Note: the PDK is modified. The flow below ran on IHP SG13G2 with a modified .lib file, in which the cells' delays, pin capacitances and power were randomly rescaled. The results are therefore not those of the original IHP SG13G2. The other PDK files (.lef, .gds, wire RC) are unchanged.

<file path="config.mk">
export PLATFORM = ihp-sg13g2
export DESIGN_NAME = seq_gen_prog_flat
export DESIGN_NICKNAME = d
export VERILOG_FILES = /design/src/rtl/seq_gen_pkg.sv /design/src/rtl/seq_gen_prog_if.sv /design/src/rtl/seq_cfg_shadow.sv /design/src/rtl/seq_gen_prog.sv /design/src/flat_wrapper.sv
export SDC_FILE = /design/constraint.sdc
export NUM_CORES = 1
export LEC_CHECK = 0
export CORE_AREA = 18 18 126 129
export CTS_BUF_LIST = sg13g2_buf_8 sg13g2_buf_16
export DETAILED_ROUTE_END_ITERATION = 8
export DIE_AREA = 0 0 144 147
export DONT_BUFFER_PORTS = 1
export LIB_FILES = /design/modified/sg13g2_stdcell_typ_1p20V_25C.lib
export PLACE_DENSITY = 0.37
export SKIP_CTS_REPAIR_TIMING = 1
export SLEW_MARGIN = 0
export SYNTH_ARGS = -nofsm -noshare
export SYNTH_HDL_FRONTEND = slang
export SYNTH_SLANG_ARGS = --single-unit
export TNS_END_PERCENT = 30
</file>
<file path="constraint.sdc">
create_clock -name sys_clk -period 4.71 [get_ports sys_clk]
set_clock_uncertainty 0.2 [all_clocks]
set_input_delay 0.2355 -clock sys_clk [delete_from_list [all_inputs] [get_ports sys_clk]]
set_output_delay 0.2355 -clock sys_clk [all_outputs]
set_load 0.01 [all_outputs]
</file>
<file path="src/rtl/seq_gen_pkg.sv">
// seq_gen_pkg: shared state encoding, mode constants and legacy defaults for the sequence generator
package seq_gen_pkg;
   localparam logic [1:0] ST_IDLE = 2'd0;
   localparam logic [1:0] ST_RUN  = 2'd1;
   localparam logic [1:0] ST_DONE = 2'd2;
   localparam logic MODE_LOOP    = 1'b0;
   localparam logic MODE_ONESHOT = 1'b1;
   localparam logic [15:0] SEQ_DEF_PAT = 16'h0027;
   localparam int          SEQ_DEF_LEN = 7;
endpackage

</file>
<file path="src/rtl/seq_gen_prog_if.sv">
// seq_gen_prog_if: control, configuration and serial-output bundle between test control and the generator
interface seq_gen_prog_if #(parameter int LEN_W = 4);
   localparam int MAX_LEN = 2 ** LEN_W;
   logic               seq_en;
   logic               cfg_load;
   logic [MAX_LEN-1:0] cfg_pat;
   logic [LEN_W-1:0]   cfg_len;
   logic               cfg_mode;
   logic               start;
   logic               stop;
   logic               seq_signal;
   logic               seq_valid;
   logic               seq_wrap;
   logic               seq_done;
   logic               busy;
   modport master (
      output seq_en, cfg_load, cfg_pat, cfg_len, cfg_mode, start, stop,
      input  seq_signal, seq_valid, seq_wrap, seq_done, busy
   );
   modport slave (
      input  seq_en, cfg_load, cfg_pat, cfg_len, cfg_mode, start, stop,
      output seq_signal, seq_valid, seq_wrap, seq_done, busy
   );
endinterface

</file>
<file path="src/rtl/seq_cfg_shadow.sv">
// seq_cfg_shadow: pattern/length/mode shadow registers with load gating and a same-cycle start bypass
module seq_cfg_shadow
   import seq_gen_pkg::*;
#(
   parameter int          LEN_W    = 4,
   parameter int          MAX_LEN  = 2 ** LEN_W,
   parameter logic [15:0] DEF_PAT  = SEQ_DEF_PAT,
   parameter int          DEF_LEN  = SEQ_DEF_LEN,
   parameter logic        DEF_MODE = MODE_LOOP
) (
   input  logic               sys_clk,
   input  logic               sys_rst_n,
   input  logic               accept,
   input  logic               cfg_load,
   input  logic [MAX_LEN-1:0] cfg_pat,
   input  logic [LEN_W-1:0]   cfg_len,
   input  logic               cfg_mode,
   output logic [MAX_LEN-1:0] act_pat,
   output logic [LEN_W-1:0]   act_len,
   output logic               act_mode
);
   logic [MAX_LEN-1:0] pat;
   logic [LEN_W-1:0]   len;
   logic               mode;
   logic               take;

   assign take = accept & cfg_load;

   // capture a new configuration only while no sequence is running
   always_ff @(posedge sys_clk or negedge sys_rst_n) begin
      if (!sys_rst_n) begin
         pat  <= MAX_LEN'(DEF_PAT);
         len  <= LEN_W'(DEF_LEN);
         mode <= DEF_MODE;
      end else if (take) begin
         pat  <= cfg_pat;
         len  <= cfg_len;
         mode <= cfg_mode;
      end
   end

   assign act_pat  = take ? cfg_pat  : pat;
   assign act_len  = take ? cfg_len  : len;
   assign act_mode = take ? cfg_mode : mode;
endmodule

</file>
<file path="src/rtl/seq_gen_prog.sv">
// seq_gen_prog: programmable LSB-first serial bit-sequence generator with loop and one-shot modes
module seq_gen_prog
   import seq_gen_pkg::*;
#(
   parameter int          LEN_W    = 4,
   parameter logic [15:0] DEF_PAT  = SEQ_DEF_PAT,
   parameter int          DEF_LEN  = SEQ_DEF_LEN,
   parameter logic        DEF_MODE = MODE_LOOP
) (
   input logic          sys_clk,
   input logic          sys_rst_n,
   seq_gen_prog_if.slave bus
);
   localparam int MAX_LEN = 2 ** LEN_W;

   logic [1:0]         state;
   logic [LEN_W-1:0]   idx;
   logic               seq_signal;
   logic               seq_valid;
   logic               seq_wrap;
   logic               seq_done;
   logic [MAX_LEN-1:0] act_pat;
   logic [LEN_W-1:0]   act_len;
   logic               act_mode;
   logic               last;

   seq_cfg_shadow #(
      .LEN_W    (LEN_W),
      .MAX_LEN  (MAX_LEN),
      .DEF_PAT  (DEF_PAT),
      .DEF_LEN  (DEF_LEN),
      .DEF_MODE (DEF_MODE)
   ) u_cfg (
      .sys_clk   (sys_clk),
      .sys_rst_n (sys_rst_n),
      .accept    (state != ST_RUN),
      .cfg_load  (bus.cfg_load),
      .cfg_pat   (bus.cfg_pat),
      .cfg_len   (bus.cfg_len),
      .cfg_mode  (bus.cfg_mode),
      .act_pat   (act_pat),
      .act_len   (act_len),
      .act_mode  (act_mode)
   );

   assign last = (idx == act_len);

   // sequencing FSM: stop overrides everything, start only from IDLE/DONE, one bit per enabled RUN cycle
   always_ff @(posedge sys_clk or negedge sys_rst_n) begin
      if (!sys_rst_n) begin
         state      <= ST_IDLE;
         idx        <= '0;
         seq_signal <= 1'b0;
         seq_valid  <= 1'b0;
         seq_wrap   <= 1'b0;
         seq_done   <= 1'b0;
      end else if (bus.stop) begin
         state      <= ST_IDLE;
         idx        <= '0;
         seq_signal <= 1'b0;
         seq_valid  <= 1'b0;
         seq_wrap   <= 1'b0;
         seq_done   <= 1'b0;
      end else if (state != ST_RUN) begin
         seq_valid <= 1'b0;
         seq_wrap  <= 1'b0;
         seq_done  <= 1'b0;
         if (bus.start) begin
            state <= ST_RUN;
            idx   <= '0;
         end
      end else if (bus.seq_en) begin
         seq_signal <= act_pat[idx];
         seq_valid  <= 1'b1;
         seq_wrap   <= last && (act_mode == MODE_LOOP);
         seq_done   <= last && (act_mode == MODE_ONESHOT);
         idx        <= last ? '0 : idx + LEN_W'(1);
         if (last && act_mode == MODE_ONESHOT) state <= ST_DONE;
      end else begin
         seq_valid <= 1'b0;
         seq_wrap  <= 1'b0;
         seq_done  <= 1'b0;
      end
   end

   assign bus.seq_signal = seq_signal;
   assign bus.seq_valid  = seq_valid;
   assign bus.seq_wrap   = seq_wrap;
   assign bus.seq_done   = seq_done;
   assign bus.busy       = (state == ST_RUN);
endmodule

</file>
<file path="src/flat_wrapper.sv">
// flat-port wrapper written by rule: the top's interface ports become plain ports
module seq_gen_prog_flat import seq_gen_pkg::*;
#(
   parameter int          LEN_W    = 4,
   parameter logic [15:0] DEF_PAT  = SEQ_DEF_PAT,
   parameter int          DEF_LEN  = SEQ_DEF_LEN,
   parameter logic        DEF_MODE = MODE_LOOP
)
  (sys_clk, sys_rst_n, bus_seq_en, bus_cfg_load, bus_cfg_pat, bus_cfg_len, bus_cfg_mode, bus_start, bus_stop, bus_seq_signal, bus_seq_valid, bus_seq_wrap, bus_seq_done, bus_busy);
  seq_gen_prog_if #(.LEN_W(LEN_W)) bus_i ();
  input logic sys_clk;
  input logic sys_rst_n;
  input wire logic [$bits(bus_i.seq_en)-1:0] bus_seq_en;
  input wire logic [$bits(bus_i.cfg_load)-1:0] bus_cfg_load;
  input wire logic [$bits(bus_i.cfg_pat)-1:0] bus_cfg_pat;
  input wire logic [$bits(bus_i.cfg_len)-1:0] bus_cfg_len;
  input wire logic [$bits(bus_i.cfg_mode)-1:0] bus_cfg_mode;
  input wire logic [$bits(bus_i.start)-1:0] bus_start;
  input wire logic [$bits(bus_i.stop)-1:0] bus_stop;
  output wire logic [$bits(bus_i.seq_signal)-1:0] bus_seq_signal;
  output wire logic [$bits(bus_i.seq_valid)-1:0] bus_seq_valid;
  output wire logic [$bits(bus_i.seq_wrap)-1:0] bus_seq_wrap;
  output wire logic [$bits(bus_i.seq_done)-1:0] bus_seq_done;
  output wire logic [$bits(bus_i.busy)-1:0] bus_busy;
  assign bus_i.seq_en = bus_seq_en;
  assign bus_i.cfg_load = bus_cfg_load;
  assign bus_i.cfg_pat = bus_cfg_pat;
  assign bus_i.cfg_len = bus_cfg_len;
  assign bus_i.cfg_mode = bus_cfg_mode;
  assign bus_i.start = bus_start;
  assign bus_i.stop = bus_stop;
  assign bus_seq_signal = bus_i.seq_signal;
  assign bus_seq_valid = bus_i.seq_valid;
  assign bus_seq_wrap = bus_i.seq_wrap;
  assign bus_seq_done = bus_i.seq_done;
  assign bus_busy = bus_i.busy;
  seq_gen_prog #(.LEN_W(LEN_W), .DEF_PAT(DEF_PAT), .DEF_LEN(DEF_LEN), .DEF_MODE(DEF_MODE)) u_core (.sys_clk(sys_clk), .sys_rst_n(sys_rst_n), .bus(bus_i));
endmodule
</file>
<file path="ihp-sg13g2_excerpts/config.mk">
# Some lines of ihp-sg13g2/config.mk
# The design's config.mk overrides what is set with ?=.
export DONT_USE_CELLS += \
sg13g2_lgcp_1 \
sg13g2_sighold \
sg13g2_slgcp_1 \
sg13g2_dfrbp_2
export IO_PLACER_V ?= Metal2
export IO_PLACER_H ?= Metal3
export MIN_ROUTING_LAYER    ?= Metal2
export MAX_ROUTING_LAYER    ?= Metal5
</file>
<file path="ihp-sg13g2_excerpts/tech.lef">
# Some lines of ihp-sg13g2/lef/sg13g2_tech.lef
LAYER Metal1
  TYPE ROUTING ;
  DIRECTION HORIZONTAL ;
  PITCH 0.42 ;
  WIDTH 0.16 ;
END Metal1
LAYER Metal2
  TYPE ROUTING ;
  DIRECTION VERTICAL ;
  PITCH 0.48 ;
  WIDTH 0.20 ;
END Metal2
LAYER Metal3
  TYPE ROUTING ;
  DIRECTION HORIZONTAL ;
  PITCH 0.42 ;
  WIDTH 0.20 ;
END Metal3
LAYER Metal4
  TYPE ROUTING ;
  DIRECTION VERTICAL ;
  PITCH 0.48 ;
  WIDTH 0.20 ;
END Metal4
LAYER Metal5
  TYPE ROUTING ;
  DIRECTION HORIZONTAL ;
  PITCH 0.42 ;
  WIDTH 0.20 ;
END Metal5
# Some lines of ihp-sg13g2/lef/sg13g2_stdcell.lef
SITE CoreSite
  CLASS CORE ;
  SIZE 0.48 BY 3.78 ;
END CoreSite
</file>
<file path="ihp-sg13g2_excerpts/setRC.tcl">
# Some lines of ihp-sg13g2/setRC.tcl
# Resistance in kohm and capacitance in pF, per um of wire. Final timing uses extracted values instead.
set_layer_rc -layer Metal2 -resistance 2.53519E-03 -capacitance 1.69121E-04
set_layer_rc -layer Metal3 -resistance 1.54329E-03 -capacitance 1.82832E-04
set_layer_rc -layer Metal4 -resistance 6.31424E-04 -capacitance 1.66454E-04
set_layer_rc -layer Metal5 -resistance 6.84051E-04 -capacitance 8.57431E-05
set_wire_rc -signal -resistance 2.07259E-03 -capacitance 1.73072E-04
set_wire_rc -clock -resistance 2.48603E-03 -capacitance 1.44812E-04
</file>
<file path="ihp-sg13g2_excerpts/modified/cells.lib">
/* modified .lib: these are not the original PDK's values */
/* An excerpt, not the whole library; the values are the modified ones that the flow read. Cells:
   for some kinds of gate, the type with the most instances after synthesis of run 1. Some cells of
   the worst setup path after layout of run 1 are included. Some of that path's arcs have their
   delay table, with only the index points near the path's slews and loads. Of an arc's conditions,
   only those that set its delay on the path are kept. The other tables are samples, cut to their
   first index points. Everything else is left out. */
/* /design/modified/sg13g2_stdcell_typ_1p20V_25C.lib (modified) */
library (sg13g2_stdcell_typ_1p20V_25C) {
  delay_model : table_lookup;
  capacitive_load_unit (1,pf);
  leakage_power_unit : "1pW";
  time_unit : "1ns";
  voltage_unit : "1V";
  nom_voltage : 1.2;
  power_lut_template (POWER_7x7ds1) {
    variable_1 : input_transition_time;
    variable_2 : total_output_net_capacitance;
  }
  lu_table_template (TIMING_DELAY_7x7ds1) {
    variable_1 : input_net_transition;
    variable_2 : total_output_net_capacitance;
  }
  power_lut_template (passive_POWER_7x1ds1) {
    variable_1 : input_transition_time;
  }
  cell (sg13g2_a21oi_1) {
    area : 9.072;
    cell_leakage_power : 45.7908;
    pin (Y) {
      direction : "output";
      function : "!((A1*A2)+B1)";
    }
    pin (A1) {
      direction : "input";
      capacitance : 0.00274267;
      rise_capacitance : 0.00271719;
      fall_capacitance : 0.00276815;
    }
    pin (A2) {
      direction : "input";
      capacitance : 0.00277504;
      rise_capacitance : 0.0028172;
      fall_capacitance : 0.00273288;
    }
    pin (B1) {
      direction : "input";
      capacitance : 0.00261924;
      rise_capacitance : 0.00268341;
      fall_capacitance : 0.00255509;
    }
  }
  cell (sg13g2_a22oi_1) {
    area : 10.8486;
    pin (Y) {
      direction : "output";
      function : "!((A1*A2)+(B1*B2))";
      timing () {
        related_pin : "B2";
        timing_sense : negative_unate;
        timing_type : combinational;
        when : "(A1 * !A2)";
        cell_rise (TIMING_DELAY_7x7ds1) {
          index_1 ("0.0186, 0.0966");
          index_2 ("0.001, 0.0234");
          values ( \
            "0.0806467, 0.299132", \
            "0.126585, 0.357477" \
          );
        }
      }
    }
    pin (A1) {
      direction : "input";
      capacitance : 0.00282429;
      rise_capacitance : 0.00280332;
      fall_capacitance : 0.00284525;
    }
    pin (A2) {
      direction : "input";
      capacitance : 0.00281708;
      rise_capacitance : 0.00286382;
      fall_capacitance : 0.00277034;
    }
    pin (B1) {
      direction : "input";
      capacitance : 0.00276446;
      rise_capacitance : 0.0028893;
      fall_capacitance : 0.00263964;
    }
    pin (B2) {
      direction : "input";
      capacitance : 0.002744;
      rise_capacitance : 0.0028017;
      fall_capacitance : 0.00268632;
    }
  }
  cell (sg13g2_and2_1) {
    area : 9.072;
    cell_leakage_power : 78.4377;
    pin (X) {
      direction : "output";
      function : "(A*B)";
      timing () {
        related_pin : "A";
        timing_sense : positive_unate;
        timing_type : combinational;
        cell_rise (TIMING_DELAY_7x7ds1) {
          index_1 ("0.0186, 0.0966, 0.174");
          index_2 ("0.001, 0.0234, 0.039");
          values ( \
            "0.107402, 0.218833, 0.289632", \
            "0.159549, 0.272557, 0.343233", \
            "0.19377, 0.308116, 0.379158" \
          );
        }
      }
    }
    pin (A) {
      direction : "input";
      capacitance : 0.0029748;
      rise_capacitance : 0.00297691;
      fall_capacitance : 0.00297267;
    }
    pin (B) {
      direction : "input";
      capacitance : 0.00296726;
      rise_capacitance : 0.00302971;
      fall_capacitance : 0.00290481;
    }
  }
  cell (sg13g2_buf_1) {
    area : 7.2576;
    cell_leakage_power : 68.3965;
    pin (X) {
      direction : "output";
      function : "A";
      timing () {
        related_pin : "A";
        timing_sense : positive_unate;
        timing_type : combinational;
        cell_rise (TIMING_DELAY_7x7ds1) {
          index_1 ("0.0186, 0.0966, 0.174, 0.3294, 0.6408");
          index_2 ("0.039, 0.0648");
          values ( \
            "0.220858, 0.320838", \
            "0.268096, 0.367919", \
            "0.297937, 0.397928", \
            "0.342199, 0.441738", \
            "0.406043, 0.505455" \
          );
        }
      }
    }
    pin (A) {
      direction : "input";
      capacitance : 0.00217285;
      rise_capacitance : 0.00220102;
      fall_capacitance : 0.00214469;
    }
  }
  cell (sg13g2_dfrbpq_1) {
    area : 48.9888;
    cell_leakage_power : 224.627;
    pin (Q) {
      direction : "output";
      function : "IQ";
      timing () {
        related_pin : "CLK";
        timing_sense : non_unate;
        timing_type : rising_edge;
        cell_fall (TIMING_DELAY_7x7ds1) {
          index_1 ("0.0186, 0.0966");
          index_2 ("0.001, 0.0234, 0.039");
          values ( \
            "0.197485, 0.267671, 0.311976", \
            "0.245624, 0.315972, 0.360452" \
          );
        }
      }
    }
    pin (CLK) {
      direction : "input";
      capacitance : 0.00240962;
      rise_capacitance : 0.00258333;
      fall_capacitance : 0.00220696;
      internal_power () {
        rise_power (passive_POWER_7x1ds1) {
          index_1 ("0.0186, 0.0966, 0.174");
          values ( \
            "0.0079537, 0.00767556, 0.00769457" \
          );
        }
      }
    }
    pin (D) {
      direction : "input";
      capacitance : 0.00123507;
      rise_capacitance : 0.00122629;
      fall_capacitance : 0.00124386;
    }
    pin (RESET_B) {
      direction : "input";
      capacitance : 0.00442539;
      rise_capacitance : 0.00443403;
      fall_capacitance : 0.00441819;
    }
    ff (IQ,IQN) {
      clear : "RESET_B'";
      clocked_on : "CLK";
      next_state : "D";
    }
  }
  cell (sg13g2_inv_1) {
    area : 5.4432;
    cell_leakage_power : 26.4613;
    pin (Y) {
      direction : "output";
      function : "!(A)";
      timing () {
        related_pin : "A";
        timing_sense : negative_unate;
        timing_type : combinational;
        cell_rise (TIMING_DELAY_7x7ds1) {
          index_1 ("0.0186, 0.0966, 0.174");
          index_2 ("0.001, 0.0234");
          values ( \
            "0.0376334, 0.155361", \
            "0.0728951, 0.233104", \
            "0.0905105, 0.294685" \
          );
        }
      }
      internal_power () {
        related_pin : "A";
        rise_power (POWER_7x7ds1) {
          index_1 ("0.0186, 0.0966");
          index_2 ("0.001, 0.0234, 0.039");
          values ( \
            "0.00126025, 0.0016206, 0.00161564", \
            "0.00125987, 0.00142001, 0.00148363" \
          );
        }
      }
    }
    pin (A) {
      direction : "input";
      capacitance : 0.00321154;
      rise_capacitance : 0.0032695;
      fall_capacitance : 0.0031536;
    }
  }
  cell (sg13g2_mux2_1) {
    area : 18.144;
    cell_leakage_power : 204.461;
    pin (X) {
      direction : "output";
      function : "(!S*A0)+(S*A1)";
      timing () {
        related_pin : "S";
        timing_sense : negative_unate;
        timing_type : combinational;
        when : "(A0 * !A1)";
        cell_fall (TIMING_DELAY_7x7ds1) {
          index_1 ("0.174, 0.3294, 0.6408");
          index_2 ("0.001, 0.0234");
          values ( \
            "0.344013, 0.461292", \
            "0.398332, 0.515778", \
            "0.477782, 0.595271" \
          );
        }
      }
      internal_power () {
        related_pin : "S";
        rise_power (POWER_7x7ds1) {
          index_1 ("0.0186, 0.0966, 0.174");
          index_2 ("0.001, 0.0234, 0.039");
          values ( \
            "0.0058999, 0.00614729, 0.00616517", \
            "0.00584053, 0.00607537, 0.00611333", \
            "0.00582025, 0.00600907, 0.00604911" \
          );
        }
      }
    }
    pin (A0) {
      direction : "input";
      capacitance : 0.00328105;
      rise_capacitance : 0.00333115;
      fall_capacitance : 0.00323093;
    }
    pin (A1) {
      direction : "input";
      capacitance : 0.00340384;
      rise_capacitance : 0.00345374;
      fall_capacitance : 0.00335394;
    }
    pin (S) {
      direction : "input";
      capacitance : 0.00595937;
      rise_capacitance : 0.00601398;
      fall_capacitance : 0.00590476;
    }
  }
  cell (sg13g2_nand2b_2) {
    area : 14.5152;
    pin (Y) {
      direction : "output";
      function : "!(!A_N*B)";
      timing () {
        related_pin : "A_N";
        timing_sense : positive_unate;
        timing_type : combinational;
        cell_fall (TIMING_DELAY_7x7ds1) {
          index_1 ("0.0186, 0.0966, 0.174");
          index_2 ("0.001, 0.0468, 0.078");
          values ( \
            "0.0800029, 0.178821, 0.242225", \
            "0.116268, 0.215299, 0.278785", \
            "0.141112, 0.241363, 0.304871" \
          );
        }
      }
    }
    pin (A_N) {
      direction : "input";
      capacitance : 0.00193572;
      rise_capacitance : 0.00196424;
      fall_capacitance : 0.00190721;
    }
    pin (B) {
      direction : "input";
      capacitance : 0.00494178;
      rise_capacitance : 0.00502337;
      fall_capacitance : 0.00486019;
    }
  }
  cell (sg13g2_nand3_1) {
    area : 9.072;
    cell_leakage_power : 52.3109;
    pin (Y) {
      direction : "output";
      function : "!(A*B*C)";
    }
    pin (A) {
      direction : "input";
      capacitance : 0.0025342;
      rise_capacitance : 0.00256585;
      fall_capacitance : 0.00250254;
    }
    pin (B) {
      direction : "input";
      capacitance : 0.00264835;
      rise_capacitance : 0.00274112;
      fall_capacitance : 0.00255558;
    }
    pin (C) {
      direction : "input";
      capacitance : 0.00262167;
      rise_capacitance : 0.00272822;
      fall_capacitance : 0.00251512;
    }
  }
  cell (sg13g2_nor2_1) {
    area : 7.2576;
    cell_leakage_power : 52.2418;
    pin (Y) {
      direction : "output";
      function : "!(A+B)";
      timing () {
        related_pin : "A";
        timing_sense : negative_unate;
        timing_type : combinational;
        cell_rise (TIMING_DELAY_7x7ds1) {
          index_1 ("0.0186, 0.0966");
          index_2 ("0.001, 0.0234");
          values ( \
            "0.0545323, 0.224792", \
            "0.0852938, 0.265252" \
          );
        }
      }
    }
    pin (A) {
      direction : "input";
      capacitance : 0.00346638;
      rise_capacitance : 0.00343389;
      fall_capacitance : 0.00349887;
    }
    pin (B) {
      direction : "input";
      capacitance : 0.00332773;
      rise_capacitance : 0.00341176;
      fall_capacitance : 0.00324369;
    }
  }
  cell (sg13g2_o21ai_1) {
    area : 9.072;
    cell_leakage_power : 77.2504;
    pin (Y) {
      direction : "output";
      function : "!((A1+A2)*B1)";
      timing () {
        related_pin : "B1";
        timing_sense : negative_unate;
        timing_type : combinational;
        when : "(!A1 * A2)";
        cell_fall (TIMING_DELAY_7x7ds1) {
          index_1 ("0.0186, 0.0966, 0.174");
          index_2 ("0.001, 0.0234");
          values ( \
            "0.0427455, 0.175589", \
            "0.0718462, 0.230867", \
            "0.0872991, 0.278121" \
          );
        }
      }
    }
    pin (A1) {
      direction : "input";
      capacitance : 0.003911;
      rise_capacitance : 0.00401845;
      fall_capacitance : 0.00380355;
    }
    pin (A2) {
      direction : "input";
      capacitance : 0.0038751;
      rise_capacitance : 0.00409195;
      fall_capacitance : 0.00365825;
    }
    pin (B1) {
      direction : "input";
      capacitance : 0.00372317;
      rise_capacitance : 0.00382756;
      fall_capacitance : 0.00361878;
    }
  }
  cell (sg13g2_or3_1) {
    area : 12.7008;
    cell_leakage_power : 86.5653;
    pin (X) {
      direction : "output";
      function : "(A+B+C)";
      timing () {
        related_pin : "A";
        timing_sense : positive_unate;
        timing_type : combinational;
        cell_rise (TIMING_DELAY_7x7ds1) {
          index_1 ("0.0186, 0.0966, 0.174");
          index_2 ("0.001, 0.0234");
          values ( \
            "0.100708, 0.206227", \
            "0.16449, 0.270624", \
            "0.207853, 0.315691" \
          );
        }
      }
    }
    pin (A) {
      direction : "input";
      capacitance : 0.00262017;
      rise_capacitance : 0.00263086;
      fall_capacitance : 0.0026095;
    }
    pin (B) {
      direction : "input";
      capacitance : 0.00255291;
      rise_capacitance : 0.00259002;
      fall_capacitance : 0.00251579;
    }
    pin (C) {
      direction : "input";
      capacitance : 0.00242711;
      rise_capacitance : 0.00252438;
      fall_capacitance : 0.00232985;
    }
  }
  cell (sg13g2_xnor2_1) {
    area : 14.5152;
    cell_leakage_power : 163.604;
    pin (Y) {
      direction : "output";
      function : "!(A^B)";
      timing () {
        related_pin : "A";
        timing_sense : non_unate;
        timing_type : combinational;
        cell_rise (TIMING_DELAY_7x7ds1) {
          index_1 ("0.0186, 0.0966");
          index_2 ("0.001, 0.0234, 0.039");
          values ( \
            "0.0772425, 0.264709, 0.392413", \
            "0.116352, 0.310388, 0.438608" \
          );
        }
      }
    }
    pin (A) {
      direction : "input";
      capacitance : 0.00652128;
      rise_capacitance : 0.00655978;
      fall_capacitance : 0.00648278;
    }
    pin (B) {
      direction : "input";
      capacitance : 0.00590244;
      rise_capacitance : 0.00592715;
      fall_capacitance : 0.00587773;
    }
  }
}
</file>
# results with the modified .lib
# [Yosys cells after proc, flatten, opt, wreduce, memory -nomap -nowiden]
# Cells that the tools add are included.
# Widths: inputs -> output; s select.
[classes] add_sub_neg=1 n_lt_le_gt_ge=1 n_eq_ne=5 mux=27 bitwise=2 reduce_logical=8
[op_table] operator="$mux 4" n=6
[op_table] operator="$mux 16" n=1
[op_table] operator="$mux 1" n=14
[op_table] operator="$mux 2" n=5
[op_table] operator="$reduce_bool 3->1" n=2
[op_table] operator="$lt 4x5->1 const B" n=1
[op_table] operator="$add 4x1->4 const B" n=1
[op_table] operator="$bmux 1 s4" n=1
[op_table] operator="$eq 4x4->1" n=1
[op_table] operator="$reduce_and 2->1" n=2
[op_table] operator="$ne 3x3->1 const B" n=1
[op_table] operator="$reduce_and 3->1" n=1
[op_table] operator="$eq 2x1->1 const B" n=1
[op_table] operator="$logic_and 1x1->1" n=2
[op_table] operator="$ne 2x1->1 const B" n=1
[op_table] operator="$ne 2x2->1 const B" n=1
[op_table] operator="$reduce_bool 2->1" n=1
[op_table] operator="$and 1x1->1" n=1
[op_table] operator="$not 1->1" n=1
[word_totals] ff_bits=31 in_bits=27 out_inout_bits=5 wordCells=53

# [Longest topological paths before layout]
# Gate-level depths: netlist of run 1.
[logic_depth] word_depth=9 mapped_depth=8 depth_no_buf=6

# [Hierarchy]
# A second synthesis of run 1 with hierarchy kept.
[unflattened] cells_unflattened=137 area_unflattened_um2=2986.5
[by_module_without_submodules] mod="seq_cfg_shadow" instances=1 cells_per_inst=67 area_each_um2=1774.5 seq_area_each_um2=1028.8
[by_module_without_submodules] mod="seq_gen_prog" instances=1 cells_per_inst=70 area_each_um2=1212.0 seq_area_each_um2=489.9

# [Least setup slack after synthesis of run 1]
# Ideal clock, no wire load.
[synth_timing] path_kind="register to register" from="register u_core.state[1]" to="register u_core.idx[1]" setup_time_ps=176 arrival_ps=1471 required_time_ps=4334 slack_ps=2863 stages_incl_launch_ff=8 n_path_buf=1 synth_period_minus_slack_ps=1847 cell_sequence="dfrbpq_1 nand2b_2 nand2_2 buf_8 mux2_1 xnor2_1 and4_2 a21oi_1"
[synth_between] elab_chain_cells=8 elab_cells_between_ends=11 cone_classes="eq/ne (3); mux (5); bitwise (1); reduce/logical (2)"
[synth_lines] item="start: declaration" line="seq_gen_prog.sv:16" rtl="logic [1:0] state;"
[synth_lines] item="start signal: assignment" line="seq_gen_prog.sv:51" rtl="state <= ST_IDLE;"
[synth_lines] item="start signal: assignment" line="seq_gen_prog.sv:58" rtl="state <= ST_IDLE;"
[synth_lines] item="start signal: assignment" line="seq_gen_prog.sv:69" rtl="state <= ST_RUN;"
[synth_lines] item="$ne 2x1->1 (*)" line="seq_gen_prog.sv:36, seq_gen_prog.sv:64"
[synth_lines] item="$and 1x1->1" line="seq_cfg_shadow.sv:27" rtl="assign take = accept & cfg_load;"
[synth_lines] item="$mux 4"
[synth_lines] item="$eq 4x4->1" line="seq_gen_prog.sv:46" rtl="assign last = (idx == act_len);"
[synth_lines] item="$mux 4" line="seq_gen_prog.sv:77" rtl="idx <= last ? '0 : idx + LEN_W'(1);"
[synth_lines] item="$mux 4" line="seq_gen_prog.sv:72" rtl="end else if (bus.seq_en) begin"
[synth_lines] item="$mux 4" line="seq_gen_prog.sv:64" rtl="end else if (state != ST_RUN) begin"
[synth_lines] item="$mux 4" line="seq_gen_prog.sv:57" rtl="end else if (bus.stop) begin"
[synth_lines] item="end signal: assignment" line="seq_gen_prog.sv:77"
[synth_lines] item="end: declaration" line="seq_gen_prog.sv:17" rtl="logic [LEN_W-1:0] idx;"
# Every way passes the cells marked *; elsewhere a longest branch is shown, timed or not. The select of a mux whose other input is x is not followed.
# A chain may end at the register's enable or synchronous reset.

# [Worst setup path after layout of run 1]
[layout_timing] from="register u_core.state[1]" to="register u_core.seq_signal (netlist: u_core.bus.seq_signal)"
[layout_between] elab_chain_cells=8 elab_cells_between_ends=10 cone_classes="eq/ne (2); mux (6); bitwise (1); reduce/logical (1)"
[layout_lines] item="$ne 2x1->1" line="seq_gen_prog.sv:36" rtl=".accept (state != ST_RUN),"
[layout_lines] item="$and 1x1->1" line="seq_cfg_shadow.sv:27"
[layout_lines] item="$mux 16" line="seq_cfg_shadow.sv:42" rtl="assign act_pat = take ? cfg_pat : pat;"
[layout_lines] item="named net u_core.act_pat[10]" line="seq_gen_prog.sv:22" rtl="logic [MAX_LEN-1:0] act_pat;"
[layout_lines] item="$bmux 1 s4" line="seq_gen_prog.sv:73" rtl="seq_signal <= act_pat[idx];"
[layout_lines] item="$mux 1 (not written as such)" line="seq_gen_prog.sv:73"
[layout_lines] item="$mux 1" line="seq_gen_prog.sv:72"
[layout_lines] item="$mux 1" line="seq_gen_prog.sv:64"
[layout_lines] item="$mux 1" line="seq_gen_prog.sv:57"
[layout_lines] item="end signal: assignment" line="seq_gen_prog.sv:73"
[layout_lines] item="end: declaration" line="seq_gen_prog.sv:18" rtl="logic seq_signal;"
# The timed path passes the listed nets, and every way through them passes these cells. The select of a mux whose other input is x is not followed.

# [The excerpt's cells in the synthesized netlist of run 1]
[synth_cells_by_type] lib_cell="dfrbpq_1" n=31 total_area_um2=1518.7
[synth_cells_by_type] lib_cell="inv_1" n=19 total_area_um2=103.4
[synth_cells_by_type] lib_cell="mux2_1" n=17 total_area_um2=308.4
[synth_cells_by_type] lib_cell="a21oi_1" n=8 total_area_um2=72.6
[synth_cells_by_type] lib_cell="nand3_1" n=7 total_area_um2=63.5
[synth_cells_by_type] lib_cell="o21ai_1" n=6 total_area_um2=54.4
[synth_cells_by_type] lib_cell="xnor2_1" n=5 total_area_um2=72.6
[synth_cells_by_type] lib_cell="and2_1" n=5 total_area_um2=45.4
[synth_cells_by_type] lib_cell="a22oi_1" n=4 total_area_um2=43.4
[synth_cells_by_type] lib_cell="nor2_1" n=4 total_area_um2=29.0
[synth_cells_by_type] lib_cell="buf_1" n=3 total_area_um2=21.8
[synth_cells_by_type] lib_cell="nand2b_2" n=1 total_area_um2=14.5
[synth_cells_by_type] lib_cell="or3_1" n=1 total_area_um2=12.7
[synth_cells_by_type] lib_cell="other types (15)" n=28 total_area_um2=468.1
[synth_cells_by_type] lib_cell="all cells" n=139 total_area_um2=2828.5

# [Cell delays on the worst setup path of the routed design of run 1]
# Loads are pin plus wire capacitance. Wire resistance can move a delay away from a plain table lookup.
[layout_path_start] path_kind="register to register" launch_clk_at_ns=0.2447
[layout_path_arcs] lib_cell="dfrbpq_1" arc="CLK -> Q" edge_in_out="rise -> fall" wire_delay_in_ns=0.0000 input_slew_ns=0.0334 output_load_pF=0.0101 cell_delay_ns=0.2350 out_arrival_ns=0.4798
[layout_path_arcs] lib_cell="nand2b_2" arc="A_N -> Y" edge_in_out="fall -> fall" wire_delay_in_ns=0.0000 input_slew_ns=0.0505 output_load_pF=0.0259 cell_delay_ns=0.1483 out_arrival_ns=0.6281
[layout_path_arcs] lib_cell="nand2_2" arc="B -> Y" edge_in_out="fall -> rise" wire_delay_in_ns=0.0005 input_slew_ns=0.0927 output_load_pF=0.0377 cell_delay_ns=0.1087 out_arrival_ns=0.7373
[layout_path_arcs] lib_cell="buf_1" arc="A -> X" edge_in_out="rise -> rise" wire_delay_in_ns=0.0001 input_slew_ns=0.0934 output_load_pF=0.0543 cell_delay_ns=0.3246 out_arrival_ns=1.0621
[layout_path_arcs] lib_cell="buf_1" arc="A -> X" edge_in_out="rise -> rise" wire_delay_in_ns=0.0010 input_slew_ns=0.3131 output_load_pF=0.0451 cell_delay_ns=0.3606 out_arrival_ns=1.4237
[layout_path_arcs] lib_cell="mux2_1" arc="S -> X" edge_in_out="rise -> fall" wire_delay_in_ns=0.0003 input_slew_ns=0.2630 output_load_pF=0.0069 cell_delay_ns=0.4059 out_arrival_ns=1.8300
[layout_path_arcs] lib_cell="mux4_1" arc="A0 -> X" edge_in_out="fall -> fall" wire_delay_in_ns=0.0001 input_slew_ns=0.0797 output_load_pF=0.0049 cell_delay_ns=0.3540 out_arrival_ns=2.1840
[layout_path_arcs] lib_cell="a22oi_1" arc="B2 -> Y" edge_in_out="fall -> rise" wire_delay_in_ns=0.0000 input_slew_ns=0.0833 output_load_pF=0.0048 cell_delay_ns=0.1580 out_arrival_ns=2.3421
[layout_path_arcs] lib_cell="o21ai_1" arc="B1 -> Y" edge_in_out="rise -> fall" wire_delay_in_ns=0.0000 input_slew_ns=0.1434 output_load_pF=0.0018 cell_delay_ns=0.0878 out_arrival_ns=2.4299
[layout_capture] arrival_ns=2.4299 required_time_ns=4.5958 slack_ns=2.1659

# results with the modified .lib
==> flow_summary.toml, run 1 <==
[setup_path]
crit_family = "multiplexers"
end_kind = "flop"
arrival_ps = 2430
cp_max_fo = 8
slowest_stage = "mux2_1"
cp_cell_sequence = "nand2b_2, nand2_2, buf_1, buf_1, mux2_1, mux4_1, a22oi_1, o21ai_1"
slowest_delay_ps = 410
critPathBufInv = 2
crit_path_start_kind = "flop"
crit_required_ps = 4600
path_common_cell = "buf_1"
crit_type = "flop to flop"

[floorplan]
core_area_sq_um = 11800
tap_cells = 0
initial_utilization = 0.240
die_y_um = 147
die_area_sq_um = 21200
num_rows = 29
die_x_um = 144
io_pins = 32

[cts]
cts_buffers = 9
tritoncts = "built"
clock_latency_ps = 250
htreeDepth = 3
root_buffer = "buf_8"
cts_sinks = 31
clock_path_buffers = 2
cts.clk_slew.worst_paths_ps = 40

[sta]
rsz0062_at_grt = "false"
tightest_slew_ps = 1120
hold_viol = 0
final-setup-viol-count = 0
relSlewSlack = 0.553
min_period_over_period = 0.540
fin_crit_ps = 2540
max_freq_mhz = 393
whs_ps = 9.06
fanout_violations = 1
timing.setup.tns_ps = 0
drv_slew = 0
fin_ws_ps = 2170

[grt]
grt_pass1_wl_um = 7990
grt_max_degree = 32
grt.overflow.total = 0
antenna_found_initial = 0
grt_pass1_vias = 1117
track_usage = 0.0363

[route]
drc = 0
drtIter0Drc = 35
viasPerCell = 6.62
routed_wl_um = 5290
drt-metal2-wl_um = 2580
vias = 1026
antenna_left = 0
wl_metal3_um = 2680
wl_per_cell_um = 34.2
routed-wl-metal4_um = 29
drtPass1Iterations = 4
routed.top_layer = "Metal4"

[place]
portBuffers = 0
post-dp-hpwl_um = 3900
routabilityCongestion = 0.489
placed_area_sq_um = 2740
pre_cts_slack_ps = 2140

[final_layout]
fin_util = 0.262
design_area_sq_um = 3090
final_nets = 183
nFillCells = 800
drive_gt1_frac = 0.0839
antenna_cells = 0
area_growth_pct = 9.30

[status]
status = "finished, violations left"
violations = "max-fanout violations"

[logic_synthesis]
synth.area.top_cells = "dfrbpq_1 54%, mux2_1 11%, mux4_1 5.4%"
yosysMostFrequentCell = "dfrbpq_1"
ys_seq_area_frac = 0.537
yosys-top-cells-count = "31 x dfrbpq_1, 19 x inv_1, 17 x mux2_1, 8 x a21oi_1, 7 x nand3_1"
postSynthCellCount = 139
ys_warn_count = 1
synth_top_area_share = 0.537
synth-main-ff-cell = "dfrbpq_1"
synth_area_leader_cell = "dfrbpq_1"
ys_ff_latch = 31
synth_area_per_cell_sq_um = 20.4
syn_area_sq_um = 2830
yosysUniqueCellTypes = 28
synth_nets = 166

[hold_path]
hold_class = "primary input to flop"

[pwr]
p_leak_nw = 324
powerDensity_nw_per_um2 = 163
irDropWorstVdd_uv = 694

[flow_run]
cap_viol_max_count = 0
==> flip-flops by register name, indices dropped and copies added, names as in the netlist <==
register               flops
u_core.idx                 4
u_core.u_cfg.len           4
u_core.u_cfg.mode          1
u_core.bus.seq_wrap        1
u_core.bus.seq_done        1
u_core.state               2
u_core.u_cfg.pat          16
u_core.bus.seq_signal      1
u_core.bus.seq_valid       1
==> through the flow <==
| stage | power [mW] | std cells |
|---|---|---|
| CTS | 0.501 | 147 |
| floorplan | 0.325 | 139 |
| detailed placement | 0.333 | 137 |
| global route | 0.529 | 155 |
| finish | 0.503 | 155 |
| global placement | 0.333 | 137 |
==> layout by cell type (no fill, tap or decap), types with 2 or more instances in the layout <==
master and instances:
dfrbpq_1 31, dlygate4sd3_1 8, nor2_1 4, buf_8 9, a21o_1 2, mux4_1 4
and2_1 5, a21oi_1 8, xnor2_1 5, inv_1 20, mux2_1 17, nand3_1 7
o21ai_1 6, nor2b_1 2, nand2_1 6, nand4_1 2, nor4_1 2, buf_1 4
a22oi_1 4
==> final cells by class <==
class / count / area (sq um) / area share
repair buffers: 12 / 160 / 0.0516
inverters: 19 / 103 / 0.0335
clock buffers: 9 / 212 / 0.0687
multi-input cells: 83 / 1090 / 0.353
clock inverters: 1 / 5.44 / 0.00176
flip-flops and latches: 31 / 1520 / 0.491
==> where the power goes <==
part	internal (mW)	switching, mW	total [mW]
clock	0.0937	0.0725	0.166
combinational	0.0218	0.0280	0.0498
sequential	0.279	0.00778	0.287
total	0.394	0.108	0.503
==> path summary, 6_finish.rpt <==
path / start / to / slack (ps) / depth (start not counted)
worst max-delay path: u_core.state[1]$_DFFE_PN0P_ / u_core.bus.seq_signal$_DFFE_PN0P_ / 2170 / 8
worst min-delay path: bus_cfg_pat[14] / u_core.u_cfg.pat[14]$_DFF_PN0_ / 9 / 1
worst max register to register: u_core.state[1]$_DFFE_PN0P_ / u_core.bus.seq_signal$_DFFE_PN0P_ / 2170 / 8
worst min register to register: u_core.u_cfg.pat[5]$_DFF_PN1_ / u_core.u_cfg.pat[5]$_DFF_PN1_ / 170 / 2
max in group asynchronous: sys_rst_n / u_core.bus.seq_done$_DFF_PN0_ / 2770 / 1
min in group asynchronous: sys_rst_n / u_core.u_cfg.pat[13]$_DFF_PN0_ / 1490 / 1
==> routing by layer <==
metal   track usage  up-vias
Metal5            0        -
Metal4            0        0
Metal3       0.0630        6
Metal2       0.0848      480
Metal1            -      540
==> cells by family after synthesis <==
logic type | Yosys count | share of synthesized area
muxes | 22 | 0.170
AOI/OAI and AO/OA | 21 | 0.0744
xor gates and xnor gates | 5 | 0.0257
buffers and inverters | 25 | 0.0770
DFF | 31 | 0.537
and+or+nand+nor | 35 | 0.116
Note: power is estimated with default switching activity, not from simulation.
==> inputs of run 2 (changes only) <==
Settings changed: PLACE_DENSITY 0.37 to 0.39.
Clock period 4.71 ns to 2.1 ns, I/O delays scaled along.
# results with the modified .lib
==> run 2 against run 1 <==
Compared with the run above: the run ends with negative hold slack, max-fanout violations unresolved; register-to-register slack worse by 2100 ps; combinational power rose to 2.7 times the previous value; sequential power up 120%; design area up 11%; die area unchanged; total power up 130%; sequential share of layout area down 4.9 points; via count up 7.2%; highest routed layer unchanged.
==> flow_summary.toml, run 2 (synthesis results as in run 1) <==
[grt]
metal2_usage = 0.0919
grt_pass1_vias = 1127
gr-usage-metal4 = 0
grt.overflow.total = 0
track_usage = 0.0374
grt_max_degree = 32
antenna_found_initial = 0
grt_pass1_wl_um = 8110
top_usage_layer = "Metal2"
use_metal3 = 0.0619

[setup_path]
r2r_slack_ps = 100
crit_type = "flop to flop"
crit_required_ps = 1970
end_kind = "flop"
reg2reg_to = "u_core.idx[1]$_DFFE_PN0P_"
timing.rr.start = "u_core.state[1]$_DFFE_PN0P_"
crit_path_start_kind = "flop"
arrival_ps = 1870
cp_max_fo = 7
reg2regPathDepth = 6

[sta]
relSlewSlack = 0.551
min_period_over_period = 0.954
tightest_slew_ps = 1120
drv_slew = 0
fanout_violations = 1
whs_ps = -14.6
rsz0062_at_grt = "true"
max_freq_mhz = 499
final-setup-viol-count = 0
fin_ws_ps = 95.6
hold_viol = 3
fin_crit_ps = 2000

[status]
status = "finished, violations left"
violations = "negative hold slack, max-fanout violations"

[pwr]
p_clk_frac = 0.322
switching_share = 0.213
seqPwrFrac = 0.562
p_leak_nw = 315
p_comb_frac = 0.116
powerDensity_nw_per_um2 = 333
irDropWorstVdd_uv = 7670
p_switching_mw = 0.244
cellInternalPower_mw = 0.899

[cts]
tritoncts = "built"
htreeDepth = 3
cts_buffers = 9
root_buffer = "buf_8"
cts_sinks = 31
cts.clk_slew.worst_paths_ps = 30
clock_path_buffers = 2
clock_latency_ps = 250

[floorplan]
core_area_sq_um = 11800
die_x_um = 144
io_pins = 32
num_rows = 29
initial_utilization = 0.240
tap_cells = 0
die_y_um = 147
die_area_sq_um = 21200

[route]
antenna_left = 0
wl_per_cell_um = 31.0
vias = 1100
drtIter0Drc = 43
viasPerCell = 6.08
drtPass1Iterations = 3
drc = 0
routed_wl_um = 5610

[place]
dp_cells = 146
post-dp-hpwl_um = 4130
placed_area_sq_um = 2830
pre_cts_slack_ps = 82.1
portBuffers = 0
routabilityCongestion = 0.497

[hold_path]
hp-start = "bus_stop"
worstHoldEndpoint = "u_core.idx[2]$_DFFE_PN0P_"
whs_path_depth = 4
hold_class = "primary input to flop"

[final_layout]
design_area_sq_um = 3430
final_nets = 209
drive_gt1_frac = 0.0884
largest_register_ffs = 16
top_regs = "u_core.u_cfg.pat: 16 flops, u_core.idx: 4 flops, u_core.u_cfg.len: 4 flops"
layout_common_cells = "31 x dfrbpq_1, 22 x dlygate4sd3_1, 20 x inv_1, 17 x mux2_1, 13 x buf_1"
finalNonFillerCells = 181
antenna_cells = 0
nFillCells = 789
area_growth_pct = 21.4
layout_commonest_cell = "dfrbpq_1"
regMostFlops = "u_core.u_cfg.pat"

[flow_run]
cap_viol_max_count = 0
-- run 2: cell types whose count changed in the layout (fill, tap and decap cells not counted) --
cell,delta
buf_1,+9
buf_2,+1
buf_4,+1
buf_8,+1
dlygate4sd3_1,+14
-- run 2: per-layer routing --
| layer | routed length, um | up-vias |
|---|---|---|
| Metal3 | 2720 | 10 |
| Metal2 | 2830 | 492 |
| Metal4 | 63 | 0 |
| Metal5 | 0 | - |
| Metal1 | - | 598 |
-- run 2: cell type report --
type / count / area, sq um / area share
inverter: 19 / 103 / 0.0301
clock buffer: 9 / 212 / 0.0618
sequential: 31 / 1520 / 0.442
multi-input combinational: 83 / 1090 / 0.318
timing repair buffer: 38 / 501 / 0.146
clock inverter: 1 / 5.44 / 0.00159
-- run 2: how the worst max path moves through the flow --
| stage | start | endpoint | slack, ps | depth (start not counted) |
|---|---|---|---|---|
| floorplan | u_core.state[1]$_DFFE_PN0P_ | u_core.idx[1]$_DFFE_PN0P_ | 250 | 7 |
| global placement | u_core.state[1]$_DFFE_PN0P_ | u_core.idx[1]$_DFFE_PN0P_ | 120 | 6 |
| detailed placement | u_core.state[1]$_DFFE_PN0P_ | u_core.bus.seq_signal$_DFFE_PN0P_ | 80 | 7 |
| CTS | u_core.state[1]$_DFFE_PN0P_ | u_core.bus.seq_signal$_DFFE_PN0P_ | 70 | 7 |
| global route | u_core.state[1]$_DFFE_PN0P_ | u_core.idx[3]$_DFFE_PN0P_ | -9 | 6 |
| finish | u_core.state[1]$_DFFE_PN0P_ | u_core.idx[1]$_DFFE_PN0P_ | 100 | 6 |
-- run 2: through the flow --
step	utilization	TNS (ps)	power (mW)
after floorplan	-	0	0.729
after global placement	0.240	0	0.750
after detailed placement	0.240	0	0.754
after CTS	0.258	0	1.13
after global routing	0.291	-18.4	1.20
final	0.291	0	1.14
-- run 2: worst max-delay path: stages, from the launching register on --
cell	delay, ps
dfrbpq_1	250
nand2b_2	100
nand2_2	140
mux2_1	350
xnor2_1	180
and4_2	440
a21oi_1	160
-- run 2: power groups by stage --
stage               clock [mW]  sequential (mW)  combinational, mW
floorplan                    0            0.643             0.0866
global placement             0            0.647              0.103
detailed placement           0            0.648              0.105
CTS                      0.382            0.643              0.106
global route             0.409            0.647              0.148
finish                   0.368            0.643              0.133
==> inputs of run 3 (changes only) <==
Settings changed: ABC_CLOCK_PERIOD_IN_PS set to 2100, CORE_AREA 18 18 126 129 to 24 24 132 135, DIE_AREA 0 0 144 147 to 0 0 156 159.
# results with the modified .lib
==> run 3 against run 2 <==
Compared with the run above: the flow still finishes with violations (negative hold slack, max-fanout violations); wire length fell by 2.7%; fmax grew 0.34%; largest cell class unchanged; critical endpoint is now u_core.bus.seq_signal$_DFFE_PN0P_; die area grew 17%; non-clock buffer count fell by 5; clock power is essentially flat; utilization increased by 0.87 points; critical path depth rose by 1.
==> flow_summary.toml, run 3 (synthesis results as in run 1) <==
[grt]
grt.overflow.total = 0
grt_max_degree = 32
track_usage = 0.0311
antenna_found_initial = 0
grt_pass1_vias = 1131
grt_pass1_wl_um = 7930

[sta]
min_period_over_period = 0.951
max_freq_mhz = 501
drv_slew = 0
relSlewSlack = 0.565
fanout_violations = 1
fin_ws_ps = 102
final-setup-viol-count = 0
rsz0062_at_grt = "true"
hold_viol = 2
tightest_slew_ps = 1090
fin_crit_ps = 2000
whs_ps = -9.76

[cts]
cts_buffers = 9
cts_sinks = 31
clock_path_buffers = 2
cts.clk_slew.worst_paths_ps = 40
clock_latency_ps = 250
tritoncts = "built"
root_buffer = "buf_8"
htreeDepth = 3

[setup_path]
slowest_stage = "mux4_1"
cp_max_fo = 8
crit_required_ps = 1980
crit_path_start_kind = "flop"
cp_cell_sequence = "nand2b_2, nand2_2, buf_8, mux2_1, mux4_1, a22oi_1, o21ai_1"
arrival_ps = 1880
slowest_delay_ps = 380
end_kind = "flop"
critPathBufInv = 1
crit_type = "flop to flop"
crit_family = "multiplexers"

[floorplan]
die_x_um = 156
core_area_sq_um = 11400
die_y_um = 159
io_pins = 32
initial_utilization = 0.247
die_area_sq_um = 24800
num_rows = 28
tap_cells = 0

[route]
vias = 1088
wl_per_cell_um = 31.0
antenna_left = 0
drtIter0Drc = 48
drc = 0
routed_wl_um = 5460
viasPerCell = 6.18
drtPass1Iterations = 4

[final_layout]
area_growth_pct = 21.2
top_regs = "u_core.u_cfg.pat: 16 flops, u_core.idx: 4 flops, u_core.u_cfg.len: 4 flops"
finalNonFillerCells = 176
layout_common_cells = "30 x dfrbpq_1, 21 x dlygate4sd3_1, 19 x inv_1, 17 x mux2_1"
antenna_cells = 0
nFillCells = 757
layout_commonest_cell = "dfrbpq_1"
design_area_sq_um = 3430
final_nets = 204
regMostFlops = "u_core.u_cfg.pat"
largest_register_ffs = 16
drive_gt1_frac = 0.102

[place]
pre_cts_slack_ps = -36.8
post-dp-hpwl_um = 4060
routabilityCongestion = 0.520
portBuffers = 0
dp_cells = 142
placed_area_sq_um = 2810

[pwr]
power.total_mw = 1.15
irDropWorstVdd_uv = 2600
p_leak_nw = 302
powerDensity_nw_per_um2 = 334

[status]
status = "finished, violations left"
violations = "negative hold slack, max-fanout violations"

[flow_run]
cap_viol_max_count = 0

[hold_path]
hold_class = "primary input to flop"
run 3: cell count changes in the layout (fill, tap and decap cells not counted), sizes merged:
cell and change:
buf -4, dlygate4sd3 -1
run 3: cell type report:
type                            count  area (sq um)  area share
Sequential cell                    31          1520       0.443
Clock buffer                        9           212      0.0619
Clock inverter                      1          5.44     0.00159
Inverter                           19           109      0.0317
Timing Repair Buffer               33           484       0.141
Multi-Input combinational cell     83          1100       0.320
run 3: power by group:
part	switching, mW	internal (mW)	total, mW
combinational	0.0678	0.0639	0.132
clock	0.160	0.210	0.371
sequential	0.0178	0.626	0.643
total	0.246	0.900	1.15
run 3: path summary, 6_finish.rpt:
kind / startpoint / end / slack [ps] / cells past startpoint
max in group asynchronous: sys_rst_n / u_core.idx[2]$_DFFE_PN0P_ / 320 / 1
worst max register to register: u_core.state[1]$_DFFE_PN0P_ / u_core.bus.seq_signal$_DFFE_PN0P_ / 100 / 7
worst max-delay path: u_core.state[1]$_DFFE_PN0P_ / u_core.bus.seq_signal$_DFFE_PN0P_ / 100 / 7
worst min-delay path: bus_cfg_len[2] / u_core.u_cfg.len[2]$_DFF_PN1_ / -10 / 2
min in group asynchronous: sys_rst_n / u_core.u_cfg.pat[7]$_DFF_PN0_ / 1320 / 1
worst min register to register: u_core.u_cfg.pat[4]$_DFF_PN0_ / u_core.u_cfg.pat[4]$_DFF_PN0_ / 170 / 2
run 3: stage by stage:
stage	hold slack, ps	utilization	setup TNS, ps
after floorplan	-15.3	-	0
after global placement	-2.27	0.246	-35.2
after detailed placement	-4.03	0.246	-36.8
after CTS	-271	0.265	-65.4
after global routing	0.692	0.300	-11.4
final	-9.76	0.300	0
run 3: layer usage:
metal | wire length, um | vias to the layer above | GRT usage | share of wire
Metal5 | 0 | - | 0 | 0
Metal4 | 0 | 0 | 0 | 0
Metal3 | 2800 | 0 | 0.0561 | 0.51
Metal2 | 2650 | 500 | 0.0693 | 0.49
Metal1 | - | 588 | - | -
